[config.mk]
export PLATFORM = asap7
export DESIGN_NAME = spi_master_byte
export DESIGN_NICKNAME = d
export VERILOG_FILES = /design/src/rtl/spi_master_byte.sv
export SDC_FILE = /design/constraint.sdc
export NUM_CORES = 1
export LEC_CHECK = 0
export BUFFER_PORTS_ARGS = -buffer_cell BUFx3_ASAP7_75t_R
export CAP_MARGIN = 30
export CORE_UTILIZATION = 45
export CORNER = BC
export DETAILED_ROUTE_END_ITERATION = 7
export PLACE_DENSITY_LB_ADDON = 0.15
export SYNTH_ARGS = -nofsm -noshare
export SYNTH_HDL_FRONTEND = slang
export SYNTH_SLANG_ARGS = --single-unit
[constraint.sdc]
# times in ps, capacitances in fF
create_clock -name clk -period 190 [get_ports clk]
set_clock_uncertainty 10 [all_clocks]
set_input_delay 57 -clock clk [delete_from_list [all_inputs] [get_ports clk]]
set_output_delay 57 -clock clk [all_outputs]
set_load 1 [all_outputs]
[src/rtl/spi_master_byte.sv]
// spi_master_byte: single-byte SPI initiator, mode 0 (CPOL=0, CPHA=0), MSB first.
// The sclk half-period is HALFPERIOD clk cycles, timed by a phase counter, so that
// responders behind synchronizers/debouncers still see clean, separated edges.
//
// Ports:
//   clk      system clock, all logic on posedge
//   reset    synchronous active-high reset
//   start    transfer request, sampled only while idle
//   tx_data  byte to send, latched on an accepted start
//   rx_data  last received byte, updated together with done
//   busy     high from the cycle after an accepted start until completion
//   done     one-clk completion pulse
//   sclk     SPI clock, idles low
//   cs       chip select, active low, idles high
//   mosi     serial data out
//   miso     serial data in (synchronous to clk)
module spi_master_byte #(
  parameter int HALFPERIOD   = 8,
  parameter int counterwidth = 4
) (
  input  logic       clk,
  input  logic       reset,
  input  logic       start,
  input  logic [7:0] tx_data,
  output logic [7:0] rx_data,
  output logic       busy,
  output logic       done,
  output logic       sclk,
  output logic       cs,
  output logic       mosi,
  input  logic       miso
);

  localparam logic [2:0] IDLE  = 3'd0;
  localparam logic [2:0] SETUP = 3'd1;
  localparam logic [2:0] HIGH  = 3'd2;
  localparam logic [2:0] LOW   = 3'd3;
  localparam logic [2:0] HOLD  = 3'd4;
  localparam logic [2:0] GAP   = 3'd5;

  localparam logic [counterwidth-1:0] LAST = counterwidth'(HALFPERIOD - 1);

  logic [2:0]              state;
  logic [counterwidth-1:0] cnt;
  logic [2:0]              bitcnt;
  // Bit 7 goes straight from tx_data to mosi at start, so only the lower
  // seven bits need to be held for shifting.
  logic [6:0]              tx_sr;
  logic [7:0]              rx_sr;
  logic                    phase_end;

  assign phase_end = (cnt == LAST);

  always_ff @(posedge clk) begin
    if (reset) begin
      state   <= IDLE;
      cnt     <= '0;
      bitcnt  <= '0;
      tx_sr   <= '0;
      rx_sr   <= '0;
      rx_data <= '0;
      busy    <= 1'b0;
      done    <= 1'b0;
      sclk    <= 1'b0;
      cs      <= 1'b1;
      mosi    <= 1'b0;
    end else if (state == IDLE) begin
      done <= 1'b0;
      cnt  <= '0;
      if (start) begin
        tx_sr  <= tx_data[6:0];
        cs     <= 1'b0;
        mosi   <= tx_data[7];
        busy   <= 1'b1;
        bitcnt <= '0;
        state  <= SETUP;
      end
    end else if (!phase_end) begin
      cnt <= cnt + 1'b1;
    end else begin
      cnt <= '0;
      case (state)
        SETUP: begin
          sclk  <= 1'b1;
          state <= HIGH;
        end
        HIGH: begin
          // Last cycle before the falling edge: latest safe point to sample miso.
          rx_sr <= {rx_sr[6:0], miso};
          sclk  <= 1'b0;
          if (bitcnt == 3'd7) begin
            state <= HOLD;
          end else begin
            bitcnt <= bitcnt + 1'b1;
            mosi   <= tx_sr[6];
            tx_sr  <= {tx_sr[5:0], 1'b0};
            state  <= LOW;
          end
        end
        LOW: begin
          sclk  <= 1'b1;
          state <= HIGH;
        end
        HOLD: begin
          cs    <= 1'b1;
          state <= GAP;
        end
        GAP: begin
          rx_data <= rx_sr;
          done    <= 1'b1;
          busy    <= 1'b0;
          mosi    <= 1'b0;
          state   <= IDLE;
        end
        default: begin
          state <= IDLE;
        end
      endcase
    end
  end

endmodule

==> results of run 1 <==
## cell type report
type / count / area, um^2
fillers: 285 / 23.6
well taps: 54 / 1.57
flip-flops and latches: 38 / 11.1
multi-input cells: 115 / 12.1
inverters: 35 / 1.53
clock buffers: 8 / 1.15
repair buffers: 43 / 4.05
## critical path, stage by stage, from the launching register on
cell      delay (ps)
DFFHQNx1          54
BUFx6f            19
AND4x1            26
BUFx3             17
OA21x2            23
AO32x1            21
## registers in the layout, indices dropped and copies added (netlist names)
register  flops
cnt           4
mosi          1
done          1
rx_data       8
state         3
busy          1
tx_sr         7
bitcnt        3
cs            1
sclk          1
rx_sr         8
## where the power goes
part / internal [mW] / total [mW] / switching (mW)
Clock: 0.154 / 0.259 / 0.106
Combinational: 0.0396 / 0.0748 / 0.0352
Sequential: 0.312 / 0.317 / 0.00527
Total: 0.505 / 0.651 / 0.146
## cells in the final DEF (no fill, tap or decap)
master	n
BUFx4f	1
OR2x2	6
OR3x2	2
AO21x1	6
OA21x2	5
OR3x1	3
BUFx2	5
NOR2x1	1
BUFx24	1
AND4x1	3
NAND2x1	29
DFFHQNx2	1
BUFx3	38
AND3x1	7
DFFHQNx1	37
AO32x1	9
NAND3x1	3
OR4x2	1
XOR2x2	1
AND5x2	1
AOI21x1	2
AND2x2	5
OA211x2	20
OR5x1	1
AO22x1	3
BUFx6f	5
OR4x1	3
OAI21x1	2
AO31x2	1
INVx1	35
BUFx12	1
NOR3x1	1
## cell usage after synthesis (all sizes together)
library cell  number
NOR2               1
OR2                6
OR4                4
OA21               5
AND5               1
AO21               6
AO31               1
OR3                5
XOR2               1
AO22               3
AND3               7
OA211             20
AND2               5
BUF               12
NAND2             29
OR5                1
NAND3              3
OAI21              2
AO32               9
AND4               3
AOI21              2
DFFHQN            38
INV               35
NOR3               1
## metrics by stage
step	hold WS (ps)	std cells
floorplan	33.8	200
global placement	36.0	285
detailed placement	36.4	285
CTS	11.5	293
global route	9.23	293
finish	11.9	293
## worst max path at each step
| stage | slack, ps | cells past startpoint | from | end |
|---|---|---|---|---|
| detailed placement | 9 | 5 | start | tx_sr[1] |
| global placement | 10 | 5 | start | tx_sr[2] |
| CTS | 12 | 5 | state[1] | tx_sr[1] |
| floorplan | 2 | 6 | cnt[0] | rx_sr[6] |
| global route | 6 | 5 | cnt[2] | rx_sr[2] |
| finish | 10 | 5 | state[1] | tx_sr[1] |
## routing by layer
| metal | up-vias | track usage, % |
|---|---|---|
| M7 | - | 0 |
| M3 | 65 | 12.8 |
| M5 | 0 | 2.14 |
| M1 | 754 | - |
| M4 | 18 | 2.87 |
| M6 | 0 | 0 |
| M2 | 940 | 12.2 |
## cells by family after synthesis
kind of cell           after synthesis  share of synthesized area (%)
flip-flops                          38                           42.4
XOR/XNOR                             1                          0.614
buffers and inverters               47                           11.2
AND/OR/NAND/NOR                     66                           24.7
AO/OA/AOI/OAI                       48                           21.1
==> run metrics, run 1 <==
postcts setup bufs=0; Final Core Density=57.2%; worst slack, placed=8.71 ps; M3 wire len=215 um; Leakage=about 22 nW; via count=about 1,800; Mapped Nets=212; top layer used by detailed routing=M5; Hold WC Path Type=in2reg; Starting Density=47.4%; area leader, netlist=DFFHQNx1; CTS buffer count=5; routed wl M4=30 um; Synth warnings=1; total power draw=0.651 mW; worst slew pin tran=42.2 ps; slack of the critical path=10.4 ps; Critical R2R Capture=tx_sr[1]; VDD IR max=approximately 7 mV; grt ovf=0; Critical Path Start Type=register; GRT Resource Usage Total=under 10%; Max-Cap Viols=0; count of cell types in the netlist=29; Die ar.=92.5 um^2; Residual DRC=0; number of global-route vias before repair=1,726; core area=55.1 um^2; DR iter-0 viols=39; Layout Nets=250; # resized after CTS=0; final setup violating endpoints=0; Worst-path clk slew=27 ps; WHS Endpoint=bitcnt[0]; placed wire-length estimate=324 um; pwr/cell area=20,700 nW/um^2; clock insertion delay at the later pin of the skew report=41 ps; Tmin final=roughly 180 ps; reg2reg path depth=5; post-route setup TNS=0 ps; top-area cell type share of the netlist area=42.4%; hold path startpoint=reset; Crit Path Category=reg2reg; # rows=27; synth top area cells=DFFHQNx1 42%, NAND2x1 9.7%, OA211x2 8.9%; Via density=6.06; die height=9.62 um; CTS Buffer Depth=2; Mapped Area=26.1 um^2; GPL Wtd Cong=about 0.53; Clock Sink Count=38; wire length on M2=about 160 um; outcome=finished clean; register area share after synthesis=42.4%; I/O pins=25; Final Hold Viols=0; flop2flop setup slack=~10 ps; diodes inserted=0; worst rel slew slack=86.8%; Die Wd=slightly below 10 um; Reg-to-Reg Start=state[1]; Root Buffer=BUFx2; TritonCTS clock tree=done; WHS Path Cells=2; Final Max Slew Viols=0; Final ANT Viol Nets=0; top fanout value on the critical path=7; I/O Buffers=24; period utilisation layout=94.5%; global-route wire length before repair=723 um; final instance area=31.5 um^2; DR WL/cell=1.45 um; crit path DAT=201 ps; Mapped Cells=200; share of layout cells above drive strength 1=39.3%; Detailed Routing Iterations Pass 1=4; H-tree levels=2; final WL=424 um; Synth Area per Inst=between 0.1 and 0.15 um^2; dpl cell area=30.4 um^2; Seq cells post-synth=38; Max Freq=between 5000 and 6000 MHz; RSZ-0062 raised after global routing=no; element type at the critical path end=register; Worst Path Required=211 ps; hold_buf cts=0; synthesis-to-finish area growth=20.6%; largest net degree at the start of global routing=17
No activity file was read; power rests on OpenSTA's default activity.
==> run 2: changes to the inputs <==
BUFFER_PORTS_ARGS = -buffer_cell BUFx2_ASAP7_75t_R   (was -buffer_cell BUFx3_ASAP7_75t_R)
==> run metrics, run 2 (synthesis gave the netlist of run 1 again) <==
TritonCTS clock tree=done; Detailed Routing Iterations Pass 1=2; Max-Cap Viols=0; Die ar.=92.5 um^2; final WL=427 um; clock share of power=28.0%; placed wire-length estimate=331 um; Via density=about 6; pwr/cell area=~18,000 nW/um^2; outcome=finished clean; Worst Path Required=210 ps; GPL Wtd Cong=0.513; GRT Resource Usage Total=6.20%; synthesis-to-finish area growth=16.7%; multi-input logic area=12.1 um^2; Starting Density=47.4%; I/O pins=25; element type at the critical path end=register; CTS Buffer Depth=2; I/O Buffers=24; Switching Share=25.9%; largest registers=rx_data x8, rx_sr x8, tx_sr x7; switching power=0.140 mW; RSZ-0062 raised after global routing=no; largest net degree at the start of global routing=17; Clock Sink Count=38; crit path DAT=around 200 ps; post-route setup TNS=0 ps; Residual DRC=0; Tmin final=185 ps; H-tree levels=2; VDD IR max=3.34 mV; Final Hold Viols=0; # resized after CTS=0; Flop pwr share=58.9%; top fanout value on the critical path=7; CTS buffer count=5; Final ANT Viol Nets=0; worst slew pin tran=43.9 ps; sequential standard cell area=around 11 um^2; M3 wire len=211 um; Root Buffer=BUFx2; Internal Power=roughly 0.40 mW; Hold WC Path Type=in2reg; period utilisation layout=97.4%; Worst-path clk slew=around 26 ps; most common cell after layout, fill and taps aside=DFFHQNx1; Die Wd=9.62 um; final setup violating endpoints=0; global-route wire length before repair=a little over 700 um; Layout Nets=250; clock insertion delay at the later pin of the skew report=39 ps; routed wl M4=28 um; worst rel slew slack=86.3%; core area=55.1 um^2; die height=9.62 um; top layer used by detailed routing=M5; number of global-route vias before repair=about 1,800; diodes inserted=0; placed instance count=285; Fill cells=~300; DR iter-0 viols=40; via count=around 1,800; wire length on M2=171 um; Leakage=20.5 nW; postcts setup bufs=0; Max Freq=5410 MHz; grt ovf=0; Final Max Slew Viols=0; Crit Path Category=reg2reg; share of layout cells above drive strength 1=between 30 and 40%; Logic pwr share=13.1%; hold_buf cts=0; # rows=27; Critical Path Start Type=register; DR WL/cell=1.46 um; most frequent cells in the layout=37 x DFFHQNx1, 35 x INVx1, 31 x BUFx2; Final Non-Filler Cells=293
run 2: cell type report:
type | instances | share of cell area (%)
tap | 54 | 5.16
timing repair buffer | 43 | 11.8
clock buffer | 7 | 1.67
inverter | 35 | 5.02
sequential | 38 | 36.4
multi-input combinational | 115 | 39.7
clock inverter | 1 | 0.239
run 2: per-layer routing:
layer / GRT usage [%] / vias to the layer above
M7: 0 / -
M6: 0 / 0
M5: 2.19 / 0
M4: 2.60 / 17
M3: 12.4 / 66
M2: 13.0 / 961
M1: - / 754
run 2: power by group through the flow:
stage | clock, mW | combinational [mW] | sequential [mW]
floorplan | 0 | 0.0542 | 0.330
global placement | 0 | 0.0701 | 0.330
detailed placement | 0 | 0.0708 | 0.331
CTS | 0.154 | 0.0711 | 0.319
global route | 0.164 | 0.0740 | 0.319
finish | 0.151 | 0.0707 | 0.319
run 2: final timing paths:
kind,start,to,slack (ps),cells after the start
hold reg to reg,tx_sr[0],tx_sr[0],37,2
setup / recovery,state[0],tx_sr[5],5,5
setup reg to reg,state[0],tx_sr[5],5,5
hold / removal,reset,state[2],15,2
run 2: through the flow:
stage          utilization (%)  total power [mW]  cell area [um^2]  hold slack [ps]  setup slack [ps]
2_1_floorplan                -             0.384              26.1             33.8              1.95
3_3_place_gp              54.3             0.401              29.9             36.0              7.64
3_5_place_dp              54.3             0.402              29.9             36.3              6.33
4_1_cts                   55.3             0.544              30.5             14.1              8.03
5_1_grt                   55.3             0.557              30.5             13.3              2.41
6_report                  55.3             0.541              30.5             15.3              5.03
run 2: critical path, cell delays in order (launching register included):
cell and delay (ps):
DFFHQNx1 57, BUFx3 22, AND4x1 26, BUFx3 17
OA21x2 23, AO32x1 21
==> run 3: changes to the inputs <==
CORE_UTILIZATION = 26   (was 45)
PLACE_DENSITY = 0.55   (was not set)
PLACE_DENSITY_LB_ADDON = not set   (was 0.15)
clock period = 230 ps   (was 190 ps; I/O delays follow)
==> run metrics, run 3 (synthesis gave the netlist of run 1 again) <==
post-route setup TNS=0 ps; Critical Path Start Type=register; final WL=442 um; CTS Buffer Depth=2; Final Hold Viols=0; via count=about 1,700; Layout Nets=~240; Residual DRC=0; diodes inserted=0; GPL Wtd Cong=0.498; Max Freq=5120 MHz; I/O Buffers=24; die height=12.0 um; VDD IR max=3.09 mV; CP startpoint=cnt[0]; Max-Cap Viols=0; # resized after CTS=0; period utilisation layout=between 80% and 90%; placed wire-length estimate=314 um; Internal Power=0.360 mW; Detailed Routing Iterations Pass 1=3; postcts setup bufs=0; final setup violating endpoints=0; Bufs and invs on worst path=1; Reg-to-Reg Start=cnt[0]; Critical R2R Capture=rx_sr[7]; multi-input logic area=12.1 um^2; sequential standard cell area=11.1 um^2; outcome=finished clean; Leakage=19.1 nW; clock share of power=33.2%; clock insertion delay at the later pin of the skew report=39 ps; crit path DAT=between 200 and 250 ps; Crit Path Category=reg2reg; Hold Worst Slack=between 20 and 30 ps; Die ar.=between 100 and 150 um^2; grt ovf=0; DR WL/cell=1.47 um; # rows=36; I/O pins=25; RSZ-0062 raised after global routing=no; TritonCTS clock tree=done; Tmin final=roughly 200 ps; Final ANT Viol Nets=0; Clock Sink Count=38; Hold WC Path Type=in2reg; Switching Share=24.3%; largest registers=rx_data x8, rx_sr x8, tx_sr x7; Worst Path Required=around 250 ps; Via density=around 5.7; crit-path max cell delay=55 ps; most frequent cells in the layout=38 x DFFHQNx1, 35 x INVx1, 30 x BUFx2; Flop pwr share=55.1%; Worst-path clk slew=26 ps; Slowest-stage cell, CP=DFFHQNx1; reg2reg path depth=5; share of layout cells above drive strength 1=36.0%; largest net degree at the start of global routing=22; Levels on crit path=5; crit path cell chain=OR3x2 -> OR4x1 -> BUFx3 -> NAND2x1 -> OA211x2; core area=approximately 97 um^2; worst rel slew slack=77.5%; Root Buffer=BUFx2; Worst Setup EP=rx_sr[7]; Die Wd=12.0 um; top fanout value on the critical path=16; switching power=0.116 mW; CTS buffer count=5; Top Family by Delay on Critical Path=simple AND/OR/NAND/NOR gates; hold_buf cts=0; Final Max Slew Viols=0; number of global-route vias before repair=1,590; GRT Resource Usage Total=3.73%; Starting Density=26.9%; flop2flop setup slack=35 ps; Logic pwr share=11.8%; DR iter-0 viols=46; Fill cells=452; pwr/cell area=15,800 nW/um^2; H-tree levels=2; global-route wire length before repair=714 um; most common cell after layout, fill and taps aside=DFFHQNx1; element type at the critical path end=register; synthesis-to-finish area growth=15.3%; worst slew pin tran=72.1 ps
## run 3: cell count changes in the layout (fill, tap and decap cells not counted)
cell / change
BUFx6f: -2
BUFx2: -1
DFFHQNx2: -1
INVx3: -1
DFFHQNx1: +1
BUFx3: -9
BUFx12: +1
BUFx4f: +1
## run 3: through the flow
step	utilization [%]	instance area (um^2)	std cells	total power, mW	worst slack, ps
2_1_floorplan	-	26.1	200	0.317	37.2
3_3_place_gp	30.2	29.3	292	0.329	27.2
3_5_place_dp	30.2	29.3	292	0.329	24.9
4_1_cts	31.0	30.1	300	0.480	35.5
5_1_grt	31.0	30.1	300	0.490	28.3
6_report	31.0	30.1	300	0.476	34.6
## run 3: layout make-up
cell class / instances / share of cell area (%)
multi-input combinational: 115 / 40.2
sequential: 38 / 36.8
timing repair buffer: 32 / 8.33
tap: 72 / 6.97
inverter: 35 / 5.08
clock buffer: 8 / 2.61
## run 3: worst reg2reg max path, stage by stage (launching register included)
cell and delay (ps):
DFFHQNx1 55, OR3x2 36, OR4x1 29, BUFx3 24, NAND2x1 14, OA211x2 20
## run 3: how the worst min path moves through the flow
| stage | start | to | slack [ps] | cells after the start |
|---|---|---|---|---|
| 2_1_floorplan | tx_sr[6] | tx_sr[6] | 34 | 2 |
| 3_3_place_gp | tx_sr[6] | tx_sr[6] | 36 | 2 |
| 3_5_place_dp | tx_sr[4] | tx_sr[4] | 36 | 2 |
| 4_1_cts | reset | bitcnt[0] | 27 | 2 |
| 5_1_grt | reset | bitcnt[0] | 25 | 2 |
| 6_report | reset | bitcnt[0] | 27 | 2 |
## run 3: routing by layer
metal / vias up / global-route usage [%] / wire length [um]
M6: 0 / 0 / 0
M7: - / 0 / 0
M2: 897 / 8.85 / 199
M1: 732 / - / -
M3: 62 / 6.70 / 198
M4: 13 / 1.93 / 37
M5: 0 / 0.814 / 6
## run 3: power groups by stage
stage	clock (mW)	sequential (mW)	combinational (mW)
floorplan	0	0.273	0.0448
global placement	0	0.272	0.0564
detailed placement	0	0.272	0.0565
CTS	0.161	0.262	0.0567
global route	0.168	0.263	0.0591
finish	0.158	0.262	0.0560
